**config.mk**
```make
export PLATFORM = ihp-sg13g2
export DESIGN_NAME = bmem_arbiter_flat
export DESIGN_NICKNAME = d
export VERILOG_FILES = /design/src/rtl/bmem_arbiter_pkg.sv /design/src/rtl/bmem_arbiter_if.sv /design/src/rtl/bmem_arbiter_line_collector.sv /design/src/rtl/bmem_arbiter.sv /design/src/flat_wrapper.sv
export SDC_FILE = /design/constraint.sdc
export NUM_CORES = 2
export LEC_CHECK = 0
export BUFFER_PORTS_ARGS = -buffer_cell sg13g2_buf_4
export CAP_MARGIN = 15
export CORE_MARGIN = 30
export CORE_UTILIZATION = 33
export CTS_CLUSTER_SIZE = 7
export DETAILED_ROUTE_END_ITERATION = 7
export GPL_TIMING_DRIVEN = 0
export PLACE_DENSITY = 0.57
export SLEW_MARGIN = 20
export SYNTH_ARGS = -nofsm -noshare
export SYNTH_HDL_FRONTEND = slang
export SYNTH_HIERARCHICAL = 1
export SYNTH_SLANG_ARGS = --single-unit
```
**constraint.sdc**
```tcl
create_clock -name clk -period 3.9 [get_ports clk]
set_input_delay 0 -clock clk [delete_from_list [all_inputs] [get_ports clk]]
set_output_delay 0 -clock clk [all_outputs]
set_load 0.005 [all_outputs]
```
**src/rtl/bmem_arbiter_pkg.sv**
```systemverilog
// Shared constants and types for the banked-memory arbiter and its line collectors.
package bmem_arb_pkg;
   localparam int BEAT_WIDTH  = 64;
   localparam int BURST_LEN   = 4;
   localparam int LINE_WIDTH  = BEAT_WIDTH * BURST_LEN;
   localparam int OFFSET_BITS = 5;

   typedef enum logic [0:0] {
      IDLE   = 1'b0,
      WBURST = 1'b1
   } arb_state_t;

   typedef logic [LINE_WIDTH-1:0] line_t;
endpackage

```
**src/rtl/bmem_arbiter_if.sv**
```systemverilog
// Banked-memory pin bundle: command/write-beat channel out, read-beat return channel in.
// Handshake: a command or write beat is transferred in a cycle where (bmem_read|bmem_write) && bmem_ready;
// returning beats are qualified by bmem_rvalid alone (no back-pressure) and tagged with bmem_raddr.
interface bmem_arbiter_if #(
   parameter int ADDR_WIDTH = 32,
   parameter int BEAT_WIDTH = 64
);
   logic [ADDR_WIDTH-1:0] bmem_addr;
   logic                  bmem_read;
   logic                  bmem_write;
   logic [BEAT_WIDTH-1:0] bmem_wdata;
   logic                  bmem_ready;
   logic [ADDR_WIDTH-1:0] bmem_raddr;
   logic [BEAT_WIDTH-1:0] bmem_rdata;
   logic                  bmem_rvalid;

   modport master (
      output bmem_addr, bmem_read, bmem_write, bmem_wdata,
      input  bmem_ready, bmem_raddr, bmem_rdata, bmem_rvalid
   );

   modport slave (
      input  bmem_addr, bmem_read, bmem_write, bmem_wdata,
      output bmem_ready, bmem_raddr, bmem_rdata, bmem_rvalid
   );
endinterface

```
**src/rtl/bmem_arbiter_line_collector.sv**
```systemverilog
// Per-requester read tracker: remembers one outstanding line, gathers its beats in order
// and emits a one-cycle response with the finished line.
module bmem_line_collector
   import bmem_arb_pkg::*;
#(
   parameter int ADDR_WIDTH = 32,
   parameter int BEAT_WIDTH = bmem_arb_pkg::BEAT_WIDTH,
   parameter int BURST_LEN  = bmem_arb_pkg::BURST_LEN
) (
   input  logic                             clk,
   input  logic                             rst,
   input  logic                             i_issue,
   input  logic [ADDR_WIDTH-1:0]            i_addr,
   input  logic                             i_rvalid,
   input  logic [ADDR_WIDTH-1:0]            i_raddr,
   input  logic [BEAT_WIDTH-1:0]            i_rdata,
   output logic                             o_out,
   output logic                             o_resp,
   output logic [BEAT_WIDTH*BURST_LEN-1:0]  o_line
);
   localparam int LW    = BEAT_WIDTH * BURST_LEN;
   localparam int CNT_W = $clog2(BURST_LEN);
   localparam logic [CNT_W-1:0] LAST = CNT_W'(BURST_LEN - 1);

   logic                              r_out;
   logic                              r_resp;
   logic [ADDR_WIDTH-OFFSET_BITS-1:0] r_tag;
   logic [CNT_W-1:0]                  r_cnt;
   logic [LW-1:0]                     r_asm;
   logic [LW-1:0]                     r_line;
   logic                              w_hit;

   // Once the last beat lands the collector is closed until the flag drops after resp.
   assign w_hit = r_out && !r_resp && i_rvalid &&
                  (i_raddr[ADDR_WIDTH-1:OFFSET_BITS] == r_tag);

   always_ff @(posedge clk) begin
      if (rst) begin
         r_out  <= 1'b0;
         r_resp <= 1'b0;
         r_tag  <= '0;
         r_cnt  <= '0;
         r_asm  <= '0;
         r_line <= '0;
      end else begin
         r_resp <= 1'b0;
         if (r_resp) begin
            r_out <= 1'b0;
         end
         if (i_issue) begin
            r_out <= 1'b1;
            r_tag <= i_addr[ADDR_WIDTH-1:OFFSET_BITS];
            r_cnt <= '0;
         end
         if (w_hit) begin
            r_asm[r_cnt*BEAT_WIDTH +: BEAT_WIDTH] <= i_rdata;
            r_cnt <= r_cnt + CNT_W'(1);
            // The output copy only changes on completion so it holds between responses.
            if (r_cnt == LAST) begin
               r_resp <= 1'b1;
               r_line <= {i_rdata, r_asm[LW-BEAT_WIDTH-1:0]};
            end
         end
      end
   end

   assign o_out  = r_out;
   assign o_resp = r_resp;
   assign o_line = r_line;
endmodule

```
**src/rtl/bmem_arbiter.sv**
```systemverilog
// Shares one banked-memory port between icache fills and dcache fills/writebacks,
// round-robin arbitrated, with per-requester line assembly of returning bursts.
module bmem_arbiter
   import bmem_arb_pkg::*;
#(
   parameter int ADDR_WIDTH = 32,
   parameter int BEAT_WIDTH = bmem_arb_pkg::BEAT_WIDTH,
   parameter int BURST_LEN  = bmem_arb_pkg::BURST_LEN
) (
   input  logic                            clk,
   input  logic                            rst,
   input  logic [ADDR_WIDTH-1:0]           i_addr,
   input  logic                            i_read,
   output logic [BEAT_WIDTH*BURST_LEN-1:0] i_rdata,
   output logic                            i_resp,
   input  logic [ADDR_WIDTH-1:0]           d_addr,
   input  logic                            d_read,
   input  logic                            d_write,
   input  logic [BEAT_WIDTH*BURST_LEN-1:0] d_wdata,
   output logic [BEAT_WIDTH*BURST_LEN-1:0] d_rdata,
   output logic                            d_resp,
   bmem_arbiter_if.master                  bmem,
   output arb_state_t                      o_dbg_state
);
   localparam int CNT_W = $clog2(BURST_LEN);
   localparam logic [CNT_W-1:0] LAST = CNT_W'(BURST_LEN - 1);
   localparam logic [0:0] ST_IDLE   = 1'b0;
   localparam logic [0:0] ST_WBURST = 1'b1;

   logic [0:0]            r_state;
   logic                  r_rr_d;
   logic [CNT_W-1:0]      r_beat;
   logic [ADDR_WIDTH-1:0] r_waddr;
   logic                  r_wr_resp;

   logic w_idle, w_wburst;
   logic w_i_out, w_d_out, w_i_col_resp, w_d_col_resp, w_d_done;
   logic w_i_elig, w_d_elig, w_grant_i, w_grant_d;
   logic w_issue_i, w_issue_d, w_start_wr;
   logic [ADDR_WIDTH-1:0] w_i_line, w_d_line;

   // Combinational strobes are masked while rst is asserted so the pins read 0 in reset.
   assign w_idle   = (r_state == ST_IDLE)   && !rst;
   assign w_wburst = (r_state == ST_WBURST) && !rst;

   assign w_i_line = {i_addr[ADDR_WIDTH-1:OFFSET_BITS], {OFFSET_BITS{1'b0}}};
   assign w_d_line = {d_addr[ADDR_WIDTH-1:OFFSET_BITS], {OFFSET_BITS{1'b0}}};

   assign d_resp   = r_wr_resp | w_d_col_resp;
   assign i_resp   = w_i_col_resp;
   assign w_d_done = d_resp;

   // d_done covers the writeback resp cycle, where no outstanding flag protects the request.
   assign w_i_elig  = i_read && !w_i_out;
   assign w_d_elig  = (d_read || d_write) && !w_d_out && !w_d_done;
   assign w_grant_d = w_d_elig && (!w_i_elig || r_rr_d);
   assign w_grant_i = w_i_elig && !w_grant_d;

   assign w_issue_i  = w_idle && w_grant_i && bmem.bmem_ready;
   assign w_issue_d  = w_idle && w_grant_d && !d_write && bmem.bmem_ready;
   assign w_start_wr = w_idle && w_grant_d && d_write;

   always_comb begin
      bmem.bmem_read  = 1'b0;
      bmem.bmem_write = 1'b0;
      bmem.bmem_addr  = '0;
      bmem.bmem_wdata = '0;
      if (w_idle) begin
         if (w_grant_i) begin
            bmem.bmem_read = 1'b1;
            bmem.bmem_addr = w_i_line;
         end else if (w_grant_d && !d_write) begin
            bmem.bmem_read = 1'b1;
            bmem.bmem_addr = w_d_line;
         end
      end else if (w_wburst) begin
         bmem.bmem_write = 1'b1;
         bmem.bmem_addr  = r_waddr;
         bmem.bmem_wdata = d_wdata[r_beat*BEAT_WIDTH +: BEAT_WIDTH];
      end
   end

   always_ff @(posedge clk) begin
      if (rst) begin
         r_state   <= ST_IDLE;
         r_rr_d    <= 1'b1;
         r_beat    <= '0;
         r_waddr   <= '0;
         r_wr_resp <= 1'b0;
      end else begin
         r_wr_resp <= 1'b0;
         case (r_state)
            ST_IDLE: begin
               if (w_issue_i || w_issue_d || w_start_wr) begin
                  r_rr_d <= w_grant_i;
               end
               if (w_start_wr) begin
                  r_state <= ST_WBURST;
                  r_beat  <= '0;
                  r_waddr <= w_d_line;
               end
            end
            ST_WBURST: begin
               if (bmem.bmem_ready) begin
                  r_beat <= r_beat + CNT_W'(1);
                  if (r_beat == LAST) begin
                     r_state   <= ST_IDLE;
                     r_wr_resp <= 1'b1;
                  end
               end
            end
            default: r_state <= ST_IDLE;
         endcase
      end
   end

   assign o_dbg_state = arb_state_t'(r_state);

   bmem_line_collector #(
      .ADDR_WIDTH (ADDR_WIDTH),
      .BEAT_WIDTH (BEAT_WIDTH),
      .BURST_LEN  (BURST_LEN)
   ) u_icol (
      .clk      (clk),
      .rst      (rst),
      .i_issue  (w_issue_i),
      .i_addr   (i_addr),
      .i_rvalid (bmem.bmem_rvalid),
      .i_raddr  (bmem.bmem_raddr),
      .i_rdata  (bmem.bmem_rdata),
      .o_out    (w_i_out),
      .o_resp   (w_i_col_resp),
      .o_line   (i_rdata)
   );

   bmem_line_collector #(
      .ADDR_WIDTH (ADDR_WIDTH),
      .BEAT_WIDTH (BEAT_WIDTH),
      .BURST_LEN  (BURST_LEN)
   ) u_dcol (
      .clk      (clk),
      .rst      (rst),
      .i_issue  (w_issue_d),
      .i_addr   (d_addr),
      .i_rvalid (bmem.bmem_rvalid),
      .i_raddr  (bmem.bmem_raddr),
      .i_rdata  (bmem.bmem_rdata),
      .o_out    (w_d_out),
      .o_resp   (w_d_col_resp),
      .o_line   (d_rdata)
   );
endmodule

```
**src/flat_wrapper.sv**
```systemverilog
// flat-port wrapper written by rule: the top's interface ports become plain ports
module bmem_arbiter_flat import bmem_arb_pkg::*;
#(
   parameter int ADDR_WIDTH = 32,
   parameter int BEAT_WIDTH = bmem_arb_pkg::BEAT_WIDTH,
   parameter int BURST_LEN  = bmem_arb_pkg::BURST_LEN
)
  (clk, rst, i_addr, i_read, i_rdata, i_resp, d_addr, d_read, d_write, d_wdata, d_rdata, d_resp, o_dbg_state, bmem_bmem_addr, bmem_bmem_read, bmem_bmem_write, bmem_bmem_wdata, bmem_bmem_ready, bmem_bmem_raddr, bmem_bmem_rdata, bmem_bmem_rvalid);
  bmem_arbiter_if #(.ADDR_WIDTH(ADDR_WIDTH), .BEAT_WIDTH(BEAT_WIDTH)) bmem_i ();
  input  logic clk;
  input  logic rst;
  input  logic [ADDR_WIDTH-1:0] i_addr;
  input  logic i_read;
  output logic [BEAT_WIDTH*BURST_LEN-1:0] i_rdata;
  output logic i_resp;
  input  logic [ADDR_WIDTH-1:0] d_addr;
  input  logic d_read;
  input  logic d_write;
  input  logic [BEAT_WIDTH*BURST_LEN-1:0] d_wdata;
  output logic [BEAT_WIDTH*BURST_LEN-1:0] d_rdata;
  output logic d_resp;
  output arb_state_t o_dbg_state;
  output wire logic [$bits(bmem_i.bmem_addr)-1:0] bmem_bmem_addr;
  output wire logic [$bits(bmem_i.bmem_read)-1:0] bmem_bmem_read;
  output wire logic [$bits(bmem_i.bmem_write)-1:0] bmem_bmem_write;
  output wire logic [$bits(bmem_i.bmem_wdata)-1:0] bmem_bmem_wdata;
  input wire logic [$bits(bmem_i.bmem_ready)-1:0] bmem_bmem_ready;
  input wire logic [$bits(bmem_i.bmem_raddr)-1:0] bmem_bmem_raddr;
  input wire logic [$bits(bmem_i.bmem_rdata)-1:0] bmem_bmem_rdata;
  input wire logic [$bits(bmem_i.bmem_rvalid)-1:0] bmem_bmem_rvalid;
  assign bmem_bmem_addr = bmem_i.bmem_addr;
  assign bmem_bmem_read = bmem_i.bmem_read;
  assign bmem_bmem_write = bmem_i.bmem_write;
  assign bmem_bmem_wdata = bmem_i.bmem_wdata;
  assign bmem_i.bmem_ready = bmem_bmem_ready;
  assign bmem_i.bmem_raddr = bmem_bmem_raddr;
  assign bmem_i.bmem_rdata = bmem_bmem_rdata;
  assign bmem_i.bmem_rvalid = bmem_bmem_rvalid;
  bmem_arbiter #(.ADDR_WIDTH(ADDR_WIDTH), .BEAT_WIDTH(BEAT_WIDTH), .BURST_LEN(BURST_LEN)) u_core (.clk(clk), .rst(rst), .i_addr(i_addr), .i_read(i_read), .i_rdata(i_rdata), .i_resp(i_resp), .d_addr(d_addr), .d_read(d_read), .d_write(d_write), .d_wdata(d_wdata), .d_rdata(d_rdata), .d_resp(d_resp), .bmem(bmem_i), .o_dbg_state(o_dbg_state));
endmodule
```
==> impl_metrics.yaml <==
cts:
  cts_setup_buffers: 0
  cts_resized: 0
  clk_pin_slew_ns: 0.02
  cts_sinks: 990
  cts_made_buffers: 191
  cts_tree: "done"
  h-tree-depth: 5
  postCtsHoldBufs: 130
  cts_root_buffer: "buf_16"
  clk_path_buf_depth: 4
  clock_latency_ns: 0.45
global_routing:
  overflow: 0
  grt_antenna_before_repair: 17
  grt_first_pass_wirelength_um: 482000
  grt_max_degree: 17
  grt_pass1_vias: 49100
  track_usage_pct: 13.4
floorplanning:
  fp.coreArea_um2: 273000
  n_tap_cell: 0
  initial_utilization_pct: 33.1
  dieArea_um2: 340000
  rows: 138
  die_height_um: 583
  die_w_um: 583
  pin_count: 1036
placed_design:
  dpl.cell_count: 7471
  placed_cell_area_um2: 116000
  hpwl_um: 294000
  gp_congestion: 0.658
  port_buffers: 1013
routing:
  vias_per_cell: 6.28
  finalWirelength_um: 365000
  drtIter0Drc: 3814
  dr_wl_metal4_um: 20300
  dr_wl_metal3_um: 168000
  dr_total_vias: 49100
  post_drt_wl_per_cell_um: 46.7
  wl_metal2_um: 175000
  drc: 0
  ant_nets: 0
  firstDrtPassIters: 5
sta:
  hold_violations: 0
  period_needed_ns: 3.35
  slew_violations: 0
  setup_violations: 0
  max_slew_margin_pct: 63.3
  drv_fanout: 3
  finClkSkew_ns: 0.0310
  fin_setup_tns_ns: 0
  fin_crit_sh_pct: 86.0
  fmax_mhz: 298
  rsz0062_at_grt: "no"
  worst_pin_slew_ns: 0.921
worst_setup_path:
  timing.critical_path.arrival_ns: 3.66
  worst_path_max_delay_cell: "buf_1"
  crit_type: "reg -> reg"
  cp-start-kind: "register"
  end_kind: "register"
  path_cells: "xnor2_1 -> nand4_1 -> nor4_2 -> buf_4 -> buf_16 -> buf_1 -> buf_16 -> buf_1 -> buf_16 -> buf_1 -> nand3_1 -> a21oi_1"
  worstPathMaxFanout: 8
  cpPeakStageDelay_ns: 0.69
  cp.required_ns: 4.21
min_path:
  holdCritPathClass: "in -> reg"
finish:
  fill_cells: 15700
  layout-drive-gt1-share_pct: 21.4
  syn2layout_area_growth_pct: 41.3
  stdcell_area_um2: 128000
  stdcell_count: 7814
  fin_nets: 8217
logic_synthesis:
  synthCells: 4920
  yosysWarningCount: 6
  synthesis.area_um2: 90300
  ys_top_cells_by_count: "dfrbpq_1, a21oi_1, nand3_1, o21ai_1, buf_4"
  ys_types: 33
  yosys-top-cells-area: "dfrbpq_1, a21oi_1, nand3_1"
  synth_top_area_share_pct: 53.7
  synth.avg_cell_area_um2: 18.4
  post-synth-top-count-cell: "dfrbpq_1"
  ys.flop_type: "dfrbpq_1"
  yosysTopAreaCell: "dfrbpq_1"
  yosysSeqAreaShare_pct: 53.7
  synth_seq_cells: 990
outcome:
  status: "complete, but fails checks"
  violations: "fanout limit"
power:
  powerDensity_nw_per_um2: 207
  ir_worst_vdd_uv: 5100
  p_leak_uw: 10.1
run:
  timing.max_cap.violations: 0
critical path: cells and delay by family (launching register included):
family / cells / cell delay (ns)
AOI/OAI and AO/OA: 1 / 0.10
xor gates and xnor gates: 1 / 0.21
buffers and inverters: 7 / 2.08
DFF: 1 / 0.19
and+or+nand+nor: 3 / 0.63
report_power, final:
part | switching (uW) | internal (uW) | total [uW]
clock network | 3670 | 7640 | 11300
registers | 17.6 | 13800 | 13800
logic | 753 | 553 | 1310
total | 4440 | 22000 | 26500
layout by cell type (no fill, tap or decap), drive strengths merged, types with 6 or more instances in the layout:
| cell type | count |
|---|---|
| mux2 | 28 |
| buf | 2355 |
| nor4 | 12 |
| nand3 | 936 |
| nand3b | 8 |
| xor2 | 6 |
| nor2b | 34 |
| inv | 6 |
| nor2 | 10 |
| antennanp | 7 |
| mux4 | 64 |
| a21o | 21 |
| nand2 | 88 |
| xnor2 | 52 |
| nand4 | 36 |
| tiehi | 990 |
| o21ai | 917 |
| dfrbpq | 990 |
| dlygate4sd3 | 130 |
| a21oi | 958 |
| or4 | 12 |
| nand2b | 64 |
| and2 | 67 |
path summary, 6_finish.rpt:
check	depth (start not counted)	end	from	slack, ns
max reg2reg	12	u_core/u_dcol/r_asm[59]	u_core/u_dcol/r_tag[18]	0.55
min	4	u_core/u_icol/o_line[225]	rst	0.13
max	12	u_core/u_dcol/r_asm[59]	u_core/u_dcol/r_tag[18]	0.55
min reg2reg	2	u_core/u_dcol/o_line[149]	u_core/u_dcol/r_asm[149]	0.29
state kept, by name, summed over array words and instances, names as in the netlist:
name / flops
u_core/u_dcol/o_out: 1
u_core/u_dcol/r_cnt: 2
u_core/o_dbg_state: 1
u_core/u_dcol/r_tag: 27
u_core/u_icol/r_tag: 27
u_core/u_dcol/o_line: 256
u_core/u_dcol/o_resp: 1
u_core/u_icol/r_asm: 192
u_core/r_rr_d: 1
u_core/u_icol/o_line: 256
u_core/u_dcol/r_asm: 192
u_core/u_icol/r_cnt: 2
u_core/r_wr_resp: 1
u_core/u_icol/o_resp: 1
u_core/r_beat: 2
u_core/u_icol/o_out: 1
u_core/r_waddr: 27
cells by family after synthesis:
group / after synthesis / share of synthesized area (%)
mux: 92 / 3.26
buf+inv: 595 / 9.87
compound gates: 1896 / 19.1
simple gates: 1285 / 13.1
other cells: 4 / 0.0321
xor+xnor: 58 / 0.932
flops: 990 / 53.7
metrics by stage:
stage	power [uW]	worst slack [ns]	utilization, %	hold slack [ns]
floorplan	14400	2.57	-	0.0848
global placement	15100	1.78	41.2	0.188
detailed placement	15100	0.561	42.6	0.188
CTS	26400	0.526	46.8	0.0742
global route	27000	0.345	46.8	0.00789
finish	26500	0.548	46.8	0.134
per-layer routing:
metal	share of wire [%]	GRT usage (%)	vias to the layer above
Metal1	-	-	23500
Metal3	46	22.4	1845
Metal2	48	30.6	23700
Metal5	0.32	0.0973	-
Metal4	5.6	1.39	47
final cells by class:
cell class / instances / area, um^2 / area share (%)
diodes: 7 / 38.1 / 0.0298
plain buffers: 590 / 8890 / 6.96
clock buffers: 205 / 9300 / 7.28
clock inverters: 1 / 10.9 / 0.00853
inverters: 5 / 27.2 / 0.0213
multi-input cells: 3331 / 32900 / 25.8
flip-flops and latches: 990 / 48500 / 38.0
tie cells: 995 / 7220 / 5.66
repair buffers: 1690 / 20800 / 16.3
Power figures use the tool's default switching activity.
